The PDK used here is IHP SG13G2 with a modified .lib file: the timing, capacitance and power values were changed, while the .lef, .gds and wire RC files are unchanged. All results below are for the modified .lib, and differ from what the original PDK gives.

`src/rtl/mux_sel_arbiter.sv`:
```
// Two-requester arbiter feeding a single registered output stage.
// Grants alternate on ties and after MAX_BURST beats when the other side waits.
module mux_sel_arbiter #(
  parameter int WIDTH     = 2,
  parameter int MAX_BURST = 4
) (
  input  logic             clk,
  input  logic             rst,
  input  logic             a_valid,
  input  logic [WIDTH-1:0] a_data,
  output logic             a_ready,
  input  logic             b_valid,
  input  logic [WIDTH-1:0] b_data,
  output logic             b_ready,
  output logic             y_valid,
  output logic [WIDTH-1:0] y_data,
  input  logic             y_ready,
  output logic             sel
);

  typedef enum logic [1:0] {
    IDLE    = 2'd0,
    GRANT_A = 2'd1,
    GRANT_B = 2'd2
  } state_t;

  localparam logic [3:0] BURST_LAST = 4'(MAX_BURST - 1);

  state_t     state;
  state_t     state_nxt;
  logic [3:0] cnt;
  logic [3:0] cnt_nxt;
  logic       last_b;     // 1: B was the most recent grant
  logic       load;
  logic       xfer;
  logic       burst_done;

  assign load       = !y_valid || y_ready;
  assign xfer       = (a_valid && a_ready) || (b_valid && b_ready);
  assign burst_done = xfer && (cnt == BURST_LAST);

  // State register, beat counter, fairness flag and output stage.
  // NOTE: sequential state uses non-blocking assignments so every flop
  // samples the pre-edge values, independent of statement order.
  always_ff @(posedge clk) begin
    if (rst) begin
      state   <= IDLE;
      cnt     <= 4'd0;
      last_b  <= 1'b1;
      y_valid <= 1'b0;
      y_data  <= '0;
    end else begin
      state <= state_nxt;
      cnt   <= cnt_nxt;
      if (state_nxt == GRANT_A && state != GRANT_A) last_b <= 1'b0;
      if (state_nxt == GRANT_B && state != GRANT_B) last_b <= 1'b1;
      if (load) begin
        y_valid <= xfer;
        if (xfer) y_data <= (state == GRANT_B) ? b_data : a_data;
      end
    end
  end

  // Next-state: a dropped valid outranks the burst limit, which outranks staying.
  // NOTE: every combinational output gets a default first so no latch is inferred.
  always_comb begin
    state_nxt = state;
    case (state)
      IDLE: begin
        if (a_valid && b_valid) state_nxt = last_b ? GRANT_A : GRANT_B;
        else if (a_valid)       state_nxt = GRANT_A;
        else if (b_valid)       state_nxt = GRANT_B;
      end
      GRANT_A: begin
        if (!a_valid)                 state_nxt = b_valid ? GRANT_B : IDLE;
        else if (burst_done && b_valid) state_nxt = GRANT_B;
      end
      GRANT_B: begin
        if (!b_valid)                 state_nxt = a_valid ? GRANT_A : IDLE;
        else if (burst_done && a_valid) state_nxt = GRANT_A;
      end
      default: state_nxt = IDLE;
    endcase
  end

  // Beat counter restarts on any grant change or when a burst completes.
  always_comb begin
    cnt_nxt = cnt;
    if (state_nxt != state)  cnt_nxt = 4'd0;
    else if (burst_done)     cnt_nxt = 4'd0;
    else if (xfer)           cnt_nxt = cnt + 4'd1;
  end

  // Readies are forced low during reset so a beat offered then is dropped.
  always_comb begin
    sel     = (state == GRANT_B);
    a_ready = !rst && (state == GRANT_A) && load;
    b_ready = !rst && (state == GRANT_B) && load;
  end

endmodule

```
`config.mk`:
```
export PLATFORM = ihp-sg13g2
export DESIGN_NAME = mux_sel_arbiter
export DESIGN_NICKNAME = d
export VERILOG_FILES = /design/src/rtl/mux_sel_arbiter.sv
export SDC_FILE = /design/constraint.sdc
export NUM_CORES = 1
export LEC_CHECK = 0
export BUFFER_PORTS_ARGS = -buffer_cell sg13g2_buf_2
export CAP_MARGIN = 30
export CELL_PAD_IN_SITES_DETAIL_PLACEMENT = 0
export CELL_PAD_IN_SITES_GLOBAL_PLACEMENT = 1
export CORE_AREA = 25 25 88 91
export CTS_CLUSTER_DIAMETER = 30
export DETAILED_ROUTE_END_ITERATION = 10
export DIE_AREA = 0 0 113 116
export GPL_TIMING_DRIVEN = 1
export LIB_FILES = /design/modified/sg13g2_stdcell_typ_1p20V_25C.lib
export PLACE_DENSITY_LB_ADDON = 0.1
export SYNTH_ARGS = -nofsm -noshare
export SYNTH_HDL_FRONTEND = slang
export SYNTH_SLANG_ARGS = --single-unit
```
`constraint.sdc`:
```
create_clock -name clk -period 1.6 [get_ports clk]
set_clock_uncertainty 0.05 [all_clocks]
set_input_delay 0.08 -clock clk [delete_from_list [all_inputs] [get_ports clk]]
set_output_delay 0.08 -clock clk [all_outputs]
set_load 0.02 [all_outputs]
```
`ihp-sg13g2_excerpts/config.mk`:
```
# Excerpt of ihp-sg13g2/config.mk
# A value set with ?= is a default, which the design's own settings replace.
export DONT_USE_CELLS += \
sg13g2_lgcp_1 \
sg13g2_sighold \
sg13g2_slgcp_1 \
sg13g2_dfrbp_2
export IO_PLACER_V ?= Metal2
export IO_PLACER_H ?= Metal3
export CORE_MARGIN ?= 17.5
export PLACE_DENSITY ?= 0.65
export MIN_ROUTING_LAYER    ?= Metal2
export MAX_ROUTING_LAYER    ?= Metal5
```
`ihp-sg13g2_excerpts/tech.lef`:
```
# Excerpt of ihp-sg13g2/lef/sg13g2_tech.lef
LAYER Metal1
  TYPE ROUTING ;
  DIRECTION HORIZONTAL ;
  PITCH 0.42 ;
  WIDTH 0.16 ;
END Metal1
LAYER Metal2
  TYPE ROUTING ;
  DIRECTION VERTICAL ;
  PITCH 0.48 ;
  WIDTH 0.20 ;
END Metal2
LAYER Metal3
  TYPE ROUTING ;
  DIRECTION HORIZONTAL ;
  PITCH 0.42 ;
  WIDTH 0.20 ;
END Metal3
LAYER Metal4
  TYPE ROUTING ;
  DIRECTION VERTICAL ;
  PITCH 0.48 ;
  WIDTH 0.20 ;
END Metal4
LAYER Metal5
  TYPE ROUTING ;
  DIRECTION HORIZONTAL ;
  PITCH 0.42 ;
  WIDTH 0.20 ;
END Metal5
# Excerpt of ihp-sg13g2/lef/sg13g2_stdcell.lef
SITE CoreSite
  CLASS CORE ;
  SIZE 0.48 BY 3.78 ;
END CoreSite
```
`ihp-sg13g2_excerpts/setRC.tcl`:
```
# Excerpt of ihp-sg13g2/setRC.tcl
# kohm/um and pF/um, for estimates until the routed wires are extracted.
set_layer_rc -layer Metal2 -resistance 2.53519E-03 -capacitance 1.69121E-04
set_layer_rc -layer Metal3 -resistance 1.54329E-03 -capacitance 1.82832E-04
set_layer_rc -layer Metal4 -resistance 6.31424E-04 -capacitance 1.66454E-04
set_layer_rc -layer Metal5 -resistance 6.84051E-04 -capacitance 8.57431E-05
set_wire_rc -signal -resistance 2.07259E-03 -capacitance 1.73072E-04
set_wire_rc -clock -resistance 2.48603E-03 -capacitance 1.44812E-04
```
`ihp-sg13g2_excerpts/modified/cells.lib`:
```
/* modified .lib: these are not the original PDK's values */
/* An excerpt, not the whole library; the values are the modified ones that the flow read. Cells:
   for some kinds of gate, the type with the most instances after synthesis of run 1. Some cells of
   the worst setup path after synthesis of run 1 are included. Some of that path's arcs have their
   delay table, with only the index points near the path's slews and loads. Of an arc's conditions,
   only those that set its delay on the path are kept. The other tables are samples, cut to their
   first index points. Other cells, attributes and tables are omitted. */
/* /design/modified/sg13g2_stdcell_typ_1p20V_25C.lib (modified) */
library (sg13g2_stdcell_typ_1p20V_25C) {
  delay_model : table_lookup;
  capacitive_load_unit (1,pf);
  leakage_power_unit : "1pW";
  time_unit : "1ns";
  voltage_unit : "1V";
  nom_voltage : 1.2;
  power_lut_template (POWER_7x7ds1) {
    variable_1 : input_transition_time;
    variable_2 : total_output_net_capacitance;
  }
  lu_table_template (TIMING_DELAY_7x7ds1) {
    variable_1 : input_net_transition;
    variable_2 : total_output_net_capacitance;
  }
  power_lut_template (passive_POWER_7x1ds1) {
    variable_1 : input_transition_time;
  }
  cell (sg13g2_a21oi_1) {
    area : 9.072;
    cell_leakage_power : 184.308;
    pin (Y) {
      direction : "output";
      function : "!((A1*A2)+B1)";
      internal_power () {
        related_pin : "B1";
        rise_power (POWER_7x7ds1) {
          index_1 ("0.0186, 0.0966");
          index_2 ("0.001, 0.0234, 0.039");
          values ( \
            "0.00308669, 0.00370255, 0.00364574", \
            "0.00300488, 0.00336001, 0.00342612" \
          );
        }
      }
    }
    pin (A1) {
      direction : "input";
      capacitance : 0.00316462;
      rise_capacitance : 0.00313522;
      fall_capacitance : 0.00319402;
    }
    pin (A2) {
      direction : "input";
      capacitance : 0.00320196;
      rise_capacitance : 0.00325061;
      fall_capacitance : 0.00315332;
    }
    pin (B1) {
      direction : "input";
      capacitance : 0.0030222;
      rise_capacitance : 0.00309624;
      fall_capacitance : 0.00294818;
    }
  }
  cell (sg13g2_a221oi_1) {
    area : 14.5152;
    pin (Y) {
      direction : "output";
      function : "!((A1*A2)+(B1*B2)+C1)";
      timing () {
        related_pin : "B1";
        timing_sense : negative_unate;
        timing_type : combinational;
        when : "(A1 * !A2 * B2 * !C1)";
        cell_rise (TIMING_DELAY_7x7ds1) {
          index_1 ("0.174, 0.3294");
          index_2 ("0.001, 0.0234");
          values ( \
            "0.126012, 0.313206", \
            "0.151245, 0.358029" \
          );
        }
      }
    }
    pin (A1) {
      direction : "input";
      capacitance : 0.00311488;
      rise_capacitance : 0.00308831;
      fall_capacitance : 0.00314144;
    }
    pin (A2) {
      direction : "input";
      capacitance : 0.00315259;
      rise_capacitance : 0.0032033;
      fall_capacitance : 0.0031019;
    }
    pin (B1) {
      direction : "input";
      capacitance : 0.00307076;
      rise_capacitance : 0.00306202;
      fall_capacitance : 0.00307949;
    }
    pin (B2) {
      direction : "input";
      capacitance : 0.00317162;
      rise_capacitance : 0.00323951;
      fall_capacitance : 0.00310374;
    }
    pin (C1) {
      direction : "input";
      capacitance : 0.0029987;
      rise_capacitance : 0.00308004;
      fall_capacitance : 0.00291735;
    }
  }
  cell (sg13g2_and4_1) {
    area : 14.5152;
    cell_leakage_power : 186.848;
    pin (X) {
      direction : "output";
      function : "(A*B*C*D)";
      timing () {
        related_pin : "A";
        timing_sense : positive_unate;
        timing_type : combinational;
        cell_rise (TIMING_DELAY_7x7ds1) {
          index_1 ("0.0186, 0.0966, 0.174");
          index_2 ("0.001, 0.0234");
          values ( \
            "0.128575, 0.222214", \
            "0.162562, 0.256977", \
            "0.19032, 0.285771" \
          );
        }
      }
    }
    pin (A) {
      direction : "input";
      capacitance : 0.00317549;
      rise_capacitance : 0.00315758;
      fall_capacitance : 0.00319341;
    }
    pin (B) {
      direction : "input";
      capacitance : 0.00334436;
      rise_capacitance : 0.00339055;
      fall_capacitance : 0.00329816;
    }
    pin (C) {
      direction : "input";
      capacitance : 0.00333819;
      rise_capacitance : 0.00339686;
      fall_capacitance : 0.00327953;
    }
    pin (D) {
      direction : "input";
      capacitance : 0.00334886;
      rise_capacitance : 0.00342018;
      fall_capacitance : 0.00327753;
    }
  }
  cell (sg13g2_buf_2) {
    area : 9.072;
    pin (X) {
      direction : "output";
      function : "A";
      timing () {
        related_pin : "A";
        timing_sense : positive_unate;
        timing_type : combinational;
        cell_rise (TIMING_DELAY_7x7ds1) {
          index_1 ("0.0966, 0.174");
          index_2 ("0.001, 0.0468");
          values ( \
            "0.0916382, 0.161429", \
            "0.115378, 0.18662" \
          );
        }
      }
    }
    pin (A) {
      direction : "input";
      capacitance : 0.00345742;
      rise_capacitance : 0.00351516;
      fall_capacitance : 0.00339969;
    }
  }
  cell (sg13g2_buf_8) {
    area : 23.5872;
    cell_leakage_power : 1025.18;
    pin (X) {
      direction : "output";
      function : "A";
    }
    pin (A) {
      direction : "input";
      capacitance : 0.0113068;
      rise_capacitance : 0.0114957;
      fall_capacitance : 0.011118;
    }
  }
  cell (sg13g2_dfrbpq_1) {
    area : 48.9888;
    cell_leakage_power : 607.514;
    pin (Q) {
      direction : "output";
      function : "IQ";
      timing () {
        related_pin : "CLK";
        timing_sense : non_unate;
        timing_type : rising_edge;
        cell_rise (TIMING_DELAY_7x7ds1) {
          index_1 ("0.0186, 0.0966");
          index_2 ("0.001, 0.0234, 0.039");
          values ( \
            "0.215711, 0.305747, 0.365523", \
            "0.267559, 0.358389, 0.418325" \
          );
        }
      }
    }
    pin (CLK) {
      direction : "input";
      capacitance : 0.0025758;
      rise_capacitance : 0.0027615;
      fall_capacitance : 0.00235916;
      internal_power () {
        rise_power (passive_POWER_7x1ds1) {
          index_1 ("0.0186, 0.0966, 0.174");
          values ( \
            "0.0113782, 0.0109803, 0.0110075" \
          );
        }
      }
    }
    pin (D) {
      direction : "input";
      capacitance : 0.00132025;
      rise_capacitance : 0.00131086;
      fall_capacitance : 0.00132964;
    }
    pin (RESET_B) {
      direction : "input";
      capacitance : 0.00473059;
      rise_capacitance : 0.00473983;
      fall_capacitance : 0.00472289;
    }
    ff (IQ,IQN) {
      clear : "RESET_B'";
      clocked_on : "CLK";
      next_state : "D";
    }
  }
  cell (sg13g2_inv_1) {
    area : 5.4432;
    cell_leakage_power : 112.146;
    pin (Y) {
      direction : "output";
      function : "!(A)";
      timing () {
        related_pin : "A";
        timing_sense : negative_unate;
        timing_type : combinational;
        cell_rise (TIMING_DELAY_7x7ds1) {
          index_1 ("0.0186, 0.0966");
          index_2 ("0.001, 0.0234, 0.039");
          values ( \
            "0.0172743, 0.0713134, 0.107635", \
            "0.0334601, 0.106998, 0.144767" \
          );
        }
      }
    }
    pin (A) {
      direction : "input";
      capacitance : 0.0025807;
      rise_capacitance : 0.00262728;
      fall_capacitance : 0.00253414;
    }
  }
  cell (sg13g2_mux2_1) {
    area : 18.144;
    cell_leakage_power : 238.949;
    pin (X) {
      direction : "output";
      function : "(!S*A0)+(S*A1)";
      timing () {
        related_pin : "A0";
        timing_sense : positive_unate;
        timing_type : combinational;
        cell_rise (TIMING_DELAY_7x7ds1) {
          index_1 ("0.0186, 0.0966");
          index_2 ("0.001, 0.0234");
          values ( \
            "0.0839835, 0.159055", \
            "0.121735, 0.19716" \
          );
        }
      }
    }
    pin (A0) {
      direction : "input";
      capacitance : 0.0035313;
      rise_capacitance : 0.00358522;
      fall_capacitance : 0.00347736;
    }
    pin (A1) {
      direction : "input";
      capacitance : 0.00366345;
      rise_capacitance : 0.00371716;
      fall_capacitance : 0.00360975;
    }
    pin (S) {
      direction : "input";
      capacitance : 0.00641389;
      rise_capacitance : 0.00647267;
      fall_capacitance : 0.00635512;
    }
  }
  cell (sg13g2_nand3_1) {
    area : 9.072;
    cell_leakage_power : 112.468;
    pin (Y) {
      direction : "output";
      function : "!(A*B*C)";
      timing () {
        related_pin : "C";
        timing_sense : negative_unate;
        timing_type : combinational;
        cell_fall (TIMING_DELAY_7x7ds1) {
          index_1 ("0.0186, 0.0966");
          index_2 ("0.001, 0.0234");
          values ( \
            "0.07944, 0.267593", \
            "0.115221, 0.311031" \
          );
        }
      }
      internal_power () {
        related_pin : "C";
        rise_power (POWER_7x7ds1) {
          index_1 ("0.0186, 0.0966, 0.174");
          index_2 ("0.001, 0.0234");
          values ( \
            "0.00374868, 0.00376767", \
            "0.00341027, 0.00359761", \
            "0.00350573, 0.00350771" \
          );
        }
      }
    }
    pin (A) {
      direction : "input";
      capacitance : 0.00322534;
      rise_capacitance : 0.00326563;
      fall_capacitance : 0.00318506;
    }
    pin (B) {
      direction : "input";
      capacitance : 0.00337063;
      rise_capacitance : 0.0034887;
      fall_capacitance : 0.00325256;
    }
    pin (C) {
      direction : "input";
      capacitance : 0.00333667;
      rise_capacitance : 0.00347228;
      fall_capacitance : 0.00320106;
    }
  }
  cell (sg13g2_nand3b_1) {
    area : 12.7008;
    pin (Y) {
      direction : "output";
      function : "!(!A_N*B*C)";
      timing () {
        related_pin : "C";
        timing_sense : negative_unate;
        timing_type : combinational;
        cell_fall (TIMING_DELAY_7x7ds1) {
          index_1 ("0.174, 0.3294");
          index_2 ("0.001, 0.0234, 0.039");
          values ( \
            "0.141683, 0.351709, 0.483669", \
            "0.1741, 0.414046, 0.553498" \
          );
        }
      }
    }
    pin (A_N) {
      direction : "input";
      capacitance : 0.00248927;
      rise_capacitance : 0.00252282;
      fall_capacitance : 0.0024557;
    }
    pin (B) {
      direction : "input";
      capacitance : 0.00332986;
      rise_capacitance : 0.00344824;
      fall_capacitance : 0.00321147;
    }
    pin (C) {
      direction : "input";
      capacitance : 0.00334862;
      rise_capacitance : 0.00348449;
      fall_capacitance : 0.00321275;
    }
  }
  cell (sg13g2_nor2b_1) {
    area : 9.072;
    cell_leakage_power : 184.966;
    pin (Y) {
      direction : "output";
      function : "!(A+!B_N)";
      timing () {
        related_pin : "A";
        timing_sense : negative_unate;
        timing_type : combinational;
        cell_rise (TIMING_DELAY_7x7ds1) {
          index_1 ("0.0186, 0.0966, 0.174");
          index_2 ("0.001, 0.0234");
          values ( \
            "0.0473315, 0.225238", \
            "0.0780605, 0.272502", \
            "0.0946258, 0.317315" \
          );
        }
      }
    }
    pin (A) {
      direction : "input";
      capacitance : 0.00388823;
      rise_capacitance : 0.00398652;
      fall_capacitance : 0.00378994;
    }
    pin (B_N) {
      direction : "input";
      capacitance : 0.00301369;
      rise_capacitance : 0.00305385;
      fall_capacitance : 0.00297353;
    }
  }
  cell (sg13g2_o21ai_1) {
    area : 9.072;
    cell_leakage_power : 207.69;
    pin (Y) {
      direction : "output";
      function : "!((A1+A2)*B1)";
      timing () {
        related_pin : "A1";
        timing_sense : negative_unate;
        timing_type : combinational;
        cell_rise (TIMING_DELAY_7x7ds1) {
          index_1 ("0.0186, 0.0966, 0.174");
          index_2 ("0.001, 0.0234, 0.039");
          values ( \
            "0.0648363, 0.216918, 0.321054", \
            "0.0924879, 0.248351, 0.352762", \
            "0.110467, 0.275252, 0.380045" \
          );
        }
      }
    }
    pin (A1) {
      direction : "input";
      capacitance : 0.00320297;
      rise_capacitance : 0.00329097;
      fall_capacitance : 0.00311497;
    }
    pin (A2) {
      direction : "input";
      capacitance : 0.00317357;
      rise_capacitance : 0.00335116;
      fall_capacitance : 0.00299598;
    }
    pin (B1) {
      direction : "input";
      capacitance : 0.00304915;
      rise_capacitance : 0.00313464;
      fall_capacitance : 0.00296366;
    }
  }
  cell (sg13g2_or3_1) {
    area : 12.7008;
    cell_leakage_power : 110.95;
    pin (X) {
      direction : "output";
      function : "(A+B+C)";
      timing () {
        related_pin : "A";
        timing_sense : positive_unate;
        timing_type : combinational;
        cell_rise (TIMING_DELAY_7x7ds1) {
          index_1 ("0.0186, 0.0966");
          index_2 ("0.001, 0.0234, 0.039");
          values ( \
            "0.0936068, 0.191686, 0.255065", \
            "0.152891, 0.251542, 0.314863" \
          );
        }
      }
    }
    pin (A) {
      direction : "input";
      capacitance : 0.00300931;
      rise_capacitance : 0.00302158;
      fall_capacitance : 0.00299705;
    }
    pin (B) {
      direction : "input";
      capacitance : 0.00293205;
      rise_capacitance : 0.00297468;
      fall_capacitance : 0.00288942;
    }
    pin (C) {
      direction : "input";
      capacitance : 0.00278757;
      rise_capacitance : 0.00289929;
      fall_capacitance : 0.00267586;
    }
  }
  cell (sg13g2_tiehi) {
    area : 7.2576;
    cell_leakage_power : 88.8411;
    pin (L_HI) {
      direction : "output";
      function : "1";
    }
  }
  cell (sg13g2_xnor2_1) {
    area : 14.5152;
    cell_leakage_power : 239.563;
    pin (Y) {
      direction : "output";
      function : "!(A^B)";
      timing () {
        related_pin : "A";
        timing_sense : non_unate;
        timing_type : combinational;
        cell_rise (TIMING_DELAY_7x7ds1) {
          index_1 ("0.0186, 0.0966, 0.174");
          index_2 ("0.001, 0.0234");
          values ( \
            "0.0451488, 0.154724", \
            "0.0680084, 0.181424", \
            "0.0822092, 0.204485" \
          );
        }
      }
    }
    pin (A) {
      direction : "input";
      capacitance : 0.00545314;
      rise_capacitance : 0.00548533;
      fall_capacitance : 0.00542094;
    }
    pin (B) {
      direction : "input";
      capacitance : 0.00493566;
      rise_capacitance : 0.00495632;
      fall_capacitance : 0.004915;
    }
  }
}
```
# results with the modified .lib
== Yosys cells after proc, flatten, opt, wreduce, memory -nomap -nowiden ==
Cells that the tools add are included.
Widths: inputs -> output; s select.

* Flip-flop bits (word level): 10
* Bits in latches: 0
* Memory bits (writable): 0
* ROM bits: 0
* Input port bits: 9
* Output and inout bits: 6
* Word-level logic and storage cells: 46
* Memories: 0

* Add/sub/neg operators: 1
* Multiply operators: 0
* Div/mod/pow operators: 0
* Magnitude comparators: 0
* Equal/unequal tests: 8
* Shift-type cells: 0
* Muxes and demuxes: 12
* Bitwise logic cells: 0
* Reduce and logical (&&, ||, !) cells: 20

{| class="wikitable"
|+ Operator list
! kind !! count
|-
| $mux 2 || 10
|-
| $logic_and 1x1->1 || 12
|-
| $pmux 2 s3 || 1
|-
| $add 4x1->4 const B || 1
|-
| $eq 2x1->1 const B || 2
|-
| $eq 2x2->1 const B || 2
|-
| $eq 4x2->1 const B || 1
|-
| $reduce_or 3->1 || 1
|-
| $logic_not 1->1 || 2
|-
| $logic_not 2->1 || 1
|-
| $logic_or 1x1->1 || 2
|-
| $ne 2x1->1 const B || 1
|-
| $ne 2x2->1 || 1
|-
| $ne 2x2->1 const B || 1
|-
| $reduce_and 2->1 || 1
|-
| $reduce_or 2->1 || 1
|-
| $mux 1 || 1
|}

== Longest topological paths before layout ==
Gate-level depths: netlist of run 1.

* Depth in word-level cells: 13
* Mapped depth: 6
* Gate-level depth less buffers: 4

== Least setup slack after synthesis of run 1 ==
Ideal clock, no wire load.

* Path type: register -> register
* From: reg state[0]
* To: reg cnt[2]
* Setup time: 0.186 ns
* Data arrival time: 1.110 ns
* Data required time: 1.364 ns
* Slack: 0.254 ns
* Stages on the path, launching flop included: 6
* Path buffers: 1
* Period minus slack after synthesis: 1.346 ns
* Path through: dfrbpq_1 > nand3b_1 > a221oi_1 > buf_2 > nand3_1 > a221oi_1

* Cells in the longest elaborated chain, start to end: 12
* Elaborated cells between the ends (all ways): 23
* Those cells by class: eq/ne: 3; mux: 8; reduce/logical: 12

{| class="wikitable"
|+ RTL lines
! element !! RTL line !! RTL
|-
| start, declared || 29 || <nowiki>state_t state;</nowiki>
|-
| start signal, assigned || 53 || <nowiki>state <= state_nxt;</nowiki>
|-
| $eq 2x1->1 / $eq 2x2->1 (equally long branches) || 68, 97, 98 ||
|-
| $logic_and 1x1->1, on equally long branches (2 in series) || 97, 98 ||
|-
| $logic_and 1x1->1 || 39 || <nowiki>assign xfer = (a_valid && a_ready) || (b_valid && b_ready);</nowiki>
|-
| $logic_or 1x1->1 || 39 ||
|-
| $logic_and 1x1->1 || 40 || <nowiki>assign burst_done = xfer && (cnt == BURST_LAST);</nowiki>
|-
| $logic_and 1x1->1, on equally long branches || 80, 76 ||
|-
| $mux 2, on equally long branches || 80, 76 ||
|-
| $mux 2, on equally long branches || 79, 75 ||
|-
| $pmux 2 s3 || 68 || <nowiki>case (state)</nowiki>
|-
| $ne 2x2->1 || 89 || <nowiki>if (state_nxt != state) cnt_nxt = 4'd0;</nowiki>
|-
| $reduce_or 3->1 (no line) || - ||
|-
| end signal, assigned || 54 || <nowiki>cnt <= cnt_nxt;</nowiki>
|-
| end, declared || 31 || <nowiki>logic [3:0] cnt;</nowiki>
|}

Parallel ways exist; a longest one is shown, timed or not.
A chain may end at the register's enable or synchronous reset.

== Worst setup path in the final report of run 1 ==
* From: reg state[0]
* To: reg last_b

* Cells in the longest elaborated chain, start to end: 13
* Elaborated cells between the ends (all ways): 28
* Those cells by class: eq/ne: 6; mux: 8; reduce/logical: 14

{| class="wikitable"
|+ RTL lines
! element !! RTL line !! RTL
|-
| $eq 2x1->1 / $eq 2x2->1 (equally long branches) || 68, 97, 98 ||
|-
| $logic_and 1x1->1, on equally long branches (2 in series) || 97, 98 ||
|-
| $logic_and 1x1->1 || 39 ||
|-
| $logic_or 1x1->1 || 39 ||
|-
| $logic_and 1x1->1 || 40 ||
|-
| $logic_and 1x1->1, on equally long branches || 80, 76 ||
|-
| $mux 2, on equally long branches || 80, 76 ||
|-
| $mux 2, on equally long branches || 79, 75 ||
|-
| $pmux 2 s3 || 68 ||
|-
| $eq 2x2->1 || 56 || <nowiki>if (state_nxt == GRANT_B && state != GRANT_B) last_b <= 1'b1;</nowiki>
|-
| $logic_and 1x1->1 || 56 ||
|-
| $reduce_or 2->1 (no line) || - ||
|-
| end signal, assigned || 49 || <nowiki>last_b <= 1'b1;</nowiki>
|-
| end signal, assigned || 55 || <nowiki>if (state_nxt == GRANT_A && state != GRANT_A) last_b <= 1'b0;</nowiki>
|-
| end signal, assigned || 56 ||
|-
| end, declared || 33 || <nowiki>logic last_b;</nowiki>
|}

Parallel ways exist; a longest one is shown, timed or not.

== Cells and area after synthesis of run 1, for the excerpt's cell types ==
{| class="wikitable"
|+ Cells by type
! library cell !! count !! total area (µm²)
|-
| dfrbpq_1 || 10 || 489.9
|-
| a21oi_1 || 9 || 81.6
|-
| nand3_1 || 7 || 63.5
|-
| nor2b_1 || 4 || 36.3
|-
| inv_1 || 4 || 21.8
|-
| and4_1 || 3 || 43.5
|-
| nand3b_1 || 3 || 38.1
|-
| mux2_1 || 2 || 36.3
|-
| a221oi_1 || 2 || 29.0
|-
| or3_1 || 2 || 25.4
|-
| buf_8 || 1 || 23.6
|-
| xnor2_1 || 1 || 14.5
|-
| buf_2 || 1 || 9.1
|-
| o21ai_1 || 1 || 9.1
|-
| tiehi || 1 || 7.3
|-
| other types (7) || 26 || 241.3
|-
| total || 77 || 1170.3
|}

== Cell delays on the worst setup path before layout of run 1 ==
Ideal clock, no wire load.

* Path type: register -> register
* Launch clock arrival: 0.0000 ns

{| class="wikitable"
|+ Arcs
! library cell !! timing arc !! transitions !! input transition (ns) !! load capacitance (pF) !! arc delay (ns) !! arrival at the output (ns)
|-
| dfrbpq_1 || CLK to Q || rise to rise || 0.0000 || 0.0320 || 0.3261 || 0.3261
|-
| nand3b_1 || C to Y || rise to fall || 0.1898 || 0.0125 || 0.2547 || 0.5808
|-
| a221oi_1 || B1 to Y || fall to rise || 0.1933 || 0.0035 || 0.1504 || 0.7312
|-
| buf_2 || A to X || rise to rise || 0.1087 || 0.0295 || 0.1390 || 0.8702
|-
| nand3_1 || C to Y || rise to fall || 0.0710 || 0.0031 || 0.1216 || 0.9919
|-
| a221oi_1 || B2 to Y || fall to rise || 0.0789 || 0.0013 || 0.1179 || 1.1098
|}

* Data arrival time: 1.1098 ns
* Data required time: 1.3636 ns
* Slack: 0.2538 ns

# results with the modified .lib
==> results of run 1 <==
[cells in the final DEF, fill, tap and decap left out]
cell      synthesis  layout
buf_2             1      17
dfrbpq_1         10      10
tiehi             1      10
a21oi_1           9       9
nand3_1           7       7
nand2_1           6       6
a21o_1            5       5
inv_1             4       4
nand2b_1          4       4
nor2b_1           4       4
nor2_1            4       4
buf_1             0       4
nand3b_1          3       3
and4_1            3       3
nand4_1           3       3
and2_1            2       2
nor3_1            2       2
a221oi_1          2       2
mux2_1            2       2
or3_1             2       2
o21ai_1           1       1
xnor2_1           1       1
[power by group]
group,internal (mW),switching (mW)
combinational,0.0377,0.0386
clock,0.0474,0.0512
sequential,0.356,0.00549
total,0.441,0.0953
[final timing paths]
path | end | from | slack [ns] | cells after the start
worst min register to register | cnt[3] | cnt[3] | 0.37 | 2
worst max register to register | last_b | state[0] | 0.15 | 4
worst min-delay path | y_valid | rst | 0.06 | 2
worst max-delay path | last_b | state[0] | 0.15 | 4
[sequential cells by signal, summed over array words and instances (netlist names)]
| name | count |
|---|---|
| cnt | 4 |
| state | 2 |
| y_data | 2 |
| last_b | 1 |
| y_valid | 1 |
[cells by family (layout without fill, tap and decap cells)]
group,after synthesis,count (layout),synth area share
xor+xnor,1,1,0.01240
simple gates,40,40,0.3287
flops,10,10,0.4186
buf+inv,6,25,0.04651
compound gates,17,17,0.1566
other cells,1,10,0.006202
mux,2,2,0.03101
[repair_timing]
| item | CTS | global route |
|---|---|---|
| hold endpoints to repair | 0 | 0 |
| hold buffers | 0 | 0 |
| endpoints found under the setup margin | 0 | 1 |
[metal layers]
layer	vias to the layer above	GRT usage	share of wire	wire, um
Metal5	-	0	0	0
Metal4	0	0	0.0098	23
Metal3	6	0.03499	0.40	927
Metal2	249	0.07173	0.59	1392
Metal1	330	-	-	-
[final cells by class]
cell class              count  area, sq um
fillers                   277         2624
clock buffers               3        27.22
tie cells                  10        72.58
inverters                   4        21.77
multi-input cells          60        618.7
repair buffers             18        156.0
flip-flops and latches     10        489.9
[per-stage QoR]
stage | setup slack (ns) | TNS (ns) | std cells
final | 0.1454 | 0 | 105
after global routing | -0.009701 | -0.009701 | 105
after CTS | 0.1356 | 0 | 105
after detailed placement | 0.1769 | 0 | 102
after global placement | 0.2037 | 0 | 102
after floorplan | 0.2538 | 0 | 86
[worst reg2reg max path, stage by stage, from the launching register on]
cell and delay [ns]:
dfrbpq_1 0.32, nand3b_1 0.26, nand2_1 0.29, nand4_1 0.25, nand4_1 0.12
==> flow_summary.ini, run 1 <==
[worst_hold_path]
hold_path_class = in2reg

[power]
finalPower_mw = 0.5363
power_density_nw_per_um2 = 386.9
ir_drop_mv = 1.930
power.leakage_nw = 249.3

[logic_synthesis]
syn-cell-area_sq_um = 1170
synth_most_common_cell = dfrbpq_1
synth-seq-cells = 10
syn_inst = 77
netlist_top_cells_count = 10 x dfrbpq_1, 9 x a21oi_1, 7 x nand3_1, 6 x nand2_1, 5 x a21o_1
synth_top_cell_by_area = dfrbpq_1
yosys.cell_types.count = 22
yosys-top-cells-area = dfrbpq_1 42%, a21oi_1 7.0%, a21o_1 5.4%
syn_avg_cell_area_sq_um = 15.20
yosys.area.top_type_share = 0.4186
yosys_warnings = 1
synth_ff_type = dfrbpq_1
ys_seq_area_frac = 0.4186

[clock_network]
h-tree-depth = 1
clk_pin_slew_worst_paths_ns = 0.05
cts_tree = built
clk_latency_ns = 0.16
post-cts-setup-buffers = 0
cts_buffers = 3
cts_root_buf = buf_2
cts_resized = 0
clock_path_buffers = 2
cts_sinks = 10

[status]
outcome = complete, no violations

[setup_path]
crit_family = simple AND/OR/NAND/NOR gates
endpoint_kind = flip-flop
cp.arrival_ns = 1.39
required_ns = 1.53
crit_buf_inv = 0
max_stage_delay_ns = 0.32
path_max_fanout = 7
cp_cell_sequence = nand3b_1 > nand2_1 > nand4_1 > nand4_1
start_kind = flip-flop
criticalPathCategory = reg2reg
crit_top_cell = nand4_1
crit_path_top_delay_cell = dfrbpq_1

[finish]
syn_to_final_growth_pct = 18.45
nNetsFinal = 116
antenna_cells = 0
finalInstanceArea_sq_um = 1386
drive_above_1_share = 0.1619
final_util = 0.3457

[floorplanning]
die_h_um = 116
start_util = 0.2919
taps = 0
die_w_um = 113
dieArea_sq_um = 13110
pin_count = 15
rows = 17
core_area_sq_um = 4010

[routing]
first_pass_iters = 3
drc = 0
drt-initial-drc-count = 34
wl_um = 2344
drtAntennaViolNets = 0
vias = 585
vias_per_cell = 5.571
wire_per_inst_um = 22.32

[timing]
holdWs_ns = 0.05519
hold_viol = 0
tightest_slew_ns = 0.2690
drv_fanout = 0
slew_violations = 0
clock.fmax_mhz = 687.5
slew_headroom = 0.8927
rsz0062_at_grt = true
fin_crit_ns = 1.455
setup_viol = 0
post-route-period-util = 0.9091

[grt]
grt-ovfl-total = 0
grt_pass1_vias = 567
grt_max_degree = 9
antenna_found_initial = 0
grt_pass1_wl_um = 3643
track_usage = 0.02575

[placement]
placedInstanceArea_sq_um = 1359
gp_congestion = 0.4759
dp_hpwl_um = 1887
numPortBuffers = 14

[run]
drv_cap = 0
Power figures use the tool's default switching activity.
==> run 2: changes to the inputs <==
Settings changed: ABC_AREA set to 1, CTS_CLUSTER_SIZE set to 5, HOLD_SLACK_MARGIN set to 0.05.
# results with the modified .lib
==> run 2 against run 1 <==
  * Total power increased by 30%
  * Cell count is 33% higher
  * Critical path depth up 6
  * Combinational power rose to 2.7 times the previous value
  * Hold slack better by 0.012 ns
  * Wire length grew 3.1%
  * Flip-flop and latch count did not move
  * Global-route usage up 0.29 points
  * Non-clock buffer count rose by 13
  * Setup slack worse by 0.047 ns
  * Sequential share of layout area decreased by 4.3 points
  * Critical endpoint is now cnt[2]
==> flow_summary.ini, run 2 <==
[finish]
final_cell_mix = 18 x inv_1, 18 x a21oi_1, 18 x buf_2
final_cells = 140
drive_above_1_share = 0.2143
largestRegisters = cnt (4), state (2), y_data (2)
largest_register = cnt
finalInstanceArea_sq_um = 1588
syn_to_final_growth_pct = 28.87
nNetsFinal = 151
largest_register_ffs = 4
final.fill_count = 287
antenna_cells = 0

[clock_network]
cts_sinks = 10
h-tree-depth = 1
cts_root_buf = buf_2
clock_path_buffers = 2
cts_tree = built
clk_latency_ns = 0.16
cts_buffers = 3
clk_pin_slew_worst_paths_ns = 0.06

[setup_path]
reg2reg_slack_ns = 0.1
r2r-end = cnt[2]
endpoint_kind = flip-flop
r2r_start = state[1]
path_max_fanout = 4
worstRegToRegCells = 10
required_ns = 1.55
criticalPathCategory = reg2reg
cp.arrival_ns = 1.45
start_kind = flip-flop

[worst_hold_path]
min-delay-start = b_data[1]
holdPathStages = 3
holdPathEnd = y_data[1]
hold_path_class = in2reg

[floorplanning]
dieArea_sq_um = 13110
die_h_um = 116
die_w_um = 113
core_area_sq_um = 4010
rows = 17
pin_count = 15
start_util = 0.3072
taps = 0

[power]
power_frac_clock = 0.145
seqPwrFrac = 0.555
ir_drop_mv = 5.340
internal_power_mw = 0.5208
power.leakage_nw = 231.2
power_density_nw_per_um2 = 440.2
pwr-share-comb = 0.300
p_switching_mw = 0.1778
power.share.switching = 0.2545

[logic_synthesis]
yosys.area.top_type_share = 0.3976
ys_seq_area_frac = 0.3976
syn-cell-area_sq_um = 1232
yosys.cell_types.count = 20
synth-seq-cells = 10
synth_top_cell_by_area = dfrbpq_1
syn_inst = 98
netlist_top_cells_count = 19 x a21oi_1, 18 x inv_1, 13 x nand2_1, 10 x dfrbpq_1, 9 x o21ai_1
yosys-top-cells-area = dfrbpq_1 40%, a21oi_1 14%, inv_1 8.0%
yosys_warnings = 1
synth_most_common_cell = a21oi_1
syn_avg_cell_area_sq_um = 12.57
synth_ff_type = dfrbpq_1

[timing]
tightest_slew_ns = 0.2004
post-route-period-util = 0.9388
slew_headroom = 0.9201
setup_viol = 0
hold_viol = 0
slew_violations = 0
clock.fmax_mhz = 665.8
rsz0062_at_grt = true
drv_fanout = 0
fin_crit_ns = 1.502

[grt]
antenna_found_initial = 0
grt_max_degree = 9
grt_pass1_vias = 749
track_usage = 0.02865
grt-ovfl-total = 0
grt_pass1_wl_um = 4226

[placement]
placedInstanceArea_sq_um = 1490
dp_cells = 131
dp_hpwl_um = 1930
gp_congestion = 0.4678
numPortBuffers = 14

[routing]
wire_per_inst_um = 17.26
drc = 0
wl_um = 2417
drtAntennaViolNets = 0
first_pass_iters = 4
vias = 712
vias_per_cell = 5.086
drt-initial-drc-count = 54

[status]
outcome = complete, no violations

[run]
drv_cap = 0
==> run 2: changes by cell type in the layout (fill, tap and decap cells not counted), moves of 5 or more <==
cell,before,now
a21o_1,5,0
inv_1,4,18
buf_1,4,15
o21ai_1,1,9
nand2_1,6,11
a21oi_1,9,18
==> run 2: worst max-delay path: stages (launching register included) <==
cell,delay [ns]
dfrbpq_2,0.27
buf_2,0.08
inv_4,0.02
nand3_1,0.19
a21oi_2,0.14
nand3_1,0.12
a21oi_1,0.09
o21ai_1,0.09
a21oi_2,0.09
nand2_2,0.13
a21oi_1,0.07
==> run 2: cell families (layout without fill, tap and decap cells) <==
logic type,after synthesis,after routing,synth area share
AOI/OAI and AO/OA,31,31,0.2415
xor gates and xnor gates,3,3,0.03535
buffers and inverters,22,55,0.1119
DFF,10,10,0.3976
other,1,10,0.005891
and+or+nand+nor,31,31,0.2077
==> run 2: power by group through the flow <==
stage	registers, mW	clock network [mW]	logic (mW)
after floorplan	0.398	0	0.115
final	0.388	0.101	0.210
after global placement	0.392	0	0.193
after CTS	0.386	0.108	0.193
after global routing	0.389	0.121	0.236
after detailed placement	0.393	0	0.189
==> run 2: how the worst max path moves through the flow <==
stage | startpoint | to | slack [ns] | cells after the start
after floorplan | state[0] | cnt[0] | 0.17 | 8
after global placement | cnt[0] | cnt[1] | 0.11 | 8
after detailed placement | state[1] | cnt[2] | 0.08 | 10
after CTS | state[1] | cnt[2] | 0.04 | 10
after global routing | state[1] | cnt[1] | -0.06 | 10
final | state[1] | cnt[2] | 0.1 | 10
==> run 2: routing by layer <==
| layer | up-vias | track usage | wire length (um) |
|---|---|---|---|
| Metal1 | 394 | - | - |
| Metal2 | 297 | 0.07454 | 1355 |
| Metal3 | 21 | 0.04311 | 942 |
| Metal4 | 0 | 0 | 118 |
| Metal5 | - | 0 | 0 |
==> run 2: metrics by stage <==
| step | power, mW | setup TNS, ns | worst slack (ns) | hold slack [ns] | utilization |
|---|---|---|---|---|---|
| 6_report | 0.6989 | 0 | 0.09796 | 0.06750 | 0.3959 |
| 5_1_grt | 0.7455 | -0.2599 | -0.05817 | 0.07102 | 0.3959 |
| 4_1_cts | 0.6873 | 0 | 0.03794 | 0.05657 | 0.3824 |
| 3_5_place_dp | 0.5820 | 0 | 0.08167 | 0.2270 | 0.3715 |
| 3_3_place_gp | 0.5850 | 0 | 0.1101 | 0.2324 | 0.3715 |
| 2_1_floorplan | 0.5130 | 0 | 0.1720 | 0.1076 | - |
==> run 2: layout make-up <==
| class | count | area (sq um) | area share |
|---|---|---|---|
| Inverter | 21 | 123.4 | 0.07771 |
| Sequential cell | 10 | 493.5 | 0.3109 |
| Timing Repair Buffer | 31 | 261.3 | 0.1646 |
| Clock buffer | 3 | 27.22 | 0.01714 |
| Multi-Input combinational cell | 65 | 609.6 | 0.3840 |
| Tie cell | 10 | 72.58 | 0.04571 |
==> run 2: repair_timing <==
item	4_1_cts	5_1_grt
resized for setup	0	6
setup buffers	0	5
hold endpoints to repair	2	0
setup endpoints to repair	0	6
hold buffers	1	0
==> run 3: changes to the inputs <==
Settings changed: RECOVER_POWER set to 25.
# results with the modified .lib
==> run 3 against run 2 <==
  * Sequential power about the same
  * First-iteration DRC count unchanged
  * Register-to-register slack about the same
  * Largest power group unchanged
==> flow_summary.ini, run 3 (synthesized netlist as in run 2, its figures left out) <==
[timing]
fin_crit_ns = 1.502
clock.fmax_mhz = 665.8
rsz0062_at_grt = true
hold_viol = 0
worst_slack_ns = 0.09808
slew_violations = 0
slew_headroom = 0.9201
tightest_slew_ns = 0.2004
drv_fanout = 0
post-route-period-util = 0.9387
setup_viol = 0

[floorplanning]
die_h_um = 116
die_w_um = 113
rows = 17
taps = 0
core_area_sq_um = 4010
dieArea_sq_um = 13110
pin_count = 15
start_util = 0.3072

[setup_path]
max_stage_delay_ns = 0.27
required_ns = 1.55
criticalPathCategory = reg2reg
cp.arrival_ns = 1.45
crit_family = compound AO/OA/AOI/OAI gates
cp.depth = 10
crit_path_top_delay_cell = dfrbpq_2
worstRegToRegCells = 10
start_kind = flip-flop
endpoint_kind = flip-flop
crit_buf_inv = 2
cp_cell_sequence = buf_2 > inv_4 > nand3_1 > a21oi_2 > nand3_1 > a21oi_1 > o21ai_1 > a21oi_2 > nand2_2 > a21oi_1
path_max_fanout = 4

[clock_network]
h-tree-depth = 1
cts_sinks = 10
clk_latency_ns = 0.16
cts_tree = built
clock_path_buffers = 2
cts_buffers = 3
clk_pin_slew_worst_paths_ns = 0.06
cts_root_buf = buf_2

[power]
ir_drop_mv = 5.338
power.share.switching = 0.2547
power.leakage_nw = 230.9
pwr-share-comb = 0.299
seqPwrFrac = 0.556
power_frac_clock = 0.145
p_switching_mw = 0.1776
power_density_nw_per_um2 = 440.3
finalPower_mw = 0.6974
internal_power_mw = 0.5196

[routing]
drt-initial-drc-count = 54
wl_um = 2418
vias_per_cell = 5.086
drc = 0
first_pass_iters = 4
vias = 712
wire_per_inst_um = 17.27
drtAntennaViolNets = 0

[finish]
syn_to_final_growth_pct = 28.57
largest_register = cnt
drive_above_1_share = 0.2000
final.fill_count = 288
final_cells = 140
largest_register_ffs = 4
largestRegisters = cnt (4), state (2), y_data (2)
final_cell_mix = 18 x inv_1, 18 x a21oi_1, 17 x buf_1
nNetsFinal = 151
antenna_cells = 0

[grt]
grt_pass1_wl_um = 4226
antenna_found_initial = 0
grt-ovfl-total = 0
grt_pass1_vias = 749
grt_max_degree = 9
track_usage = 0.02865

[status]
outcome = complete, no violations

[worst_hold_path]
holdPathStages = 3
hold_path_class = in2reg

[placement]
gp_congestion = 0.4678
numPortBuffers = 14
dp_cells = 131
dp_hpwl_um = 1930
post-place-ws_ns = 0.08167

[run]
drv_cap = 0
[run 3: cell types whose count changed in the layout (fill, tap and decap cells not counted)]
cell	before	now
buf_2	18	16
buf_1	15	17
[run 3: repair_timing]
item	4_1_cts	5_1_grt
resized for setup	0	6
setup endpoints to repair	0	6
setup buffers	0	5
endpoints found under the hold margin	2	0
hold buffers	1	0
[run 3: worst register-to-register path: cells and delay by family (launching register included)]
kind	cells	stage delay, ns
flip-flops	1	0.27
AO/OA/AOI/OAI	5	0.48
buffers and inverters	2	0.10
AND/OR/NAND/NOR	3	0.44
[run 3: power groups by stage]
stage               registers [mW]  clock network, mW  logic (mW)
detailed placement           0.393                  0       0.189
floorplan                    0.398                  0       0.115
global placement             0.392                  0       0.193
CTS                          0.386              0.108       0.193
finish                       0.388              0.101       0.209
global route                 0.389              0.121       0.235
[run 3: worst paths after layout]
path | start | end | slack (ns)
min | b_data[1] | y_data[1] | 0.07
min reg2reg | last_b | last_b | 0.35
max | state[1] | cnt[2] | 0.1
max reg2reg | state[1] | cnt[2] | 0.1
[run 3: through the flow]
stage	TNS, ns	area [sq um]	hold slack (ns)	utilization
final	0	1584	0.06768	0.3950
after global routing	-0.2599	1584	0.07102	0.3950
after CTS	0	1533	0.05657	0.3824
after detailed placement	0	1490	0.2270	0.3715
after global placement	0	1490	0.2324	0.3715
after floorplan	0	1297	0.1076	-
[run 3: cell type report]
cell class	instances	area, sq um	area share
inverters	21	123.4	0.07789
repair buffers	31	257.6	0.1627
multi-input cells	65	609.6	0.3849
clock buffers	3	27.22	0.01718
tie cells	10	72.58	0.04582
flip-flops and latches	10	493.5	0.3116
[run 3: per-layer routing]
| metal | GRT usage | vias up | routed length [um] |
|---|---|---|---|
| Metal2 | 0.07454 | 297 | 1356 |
| Metal3 | 0.04311 | 21 | 943 |
| Metal1 | - | 394 | - |
| Metal5 | 0 | - | 0 |
| Metal4 | 0 | 0 | 118 |
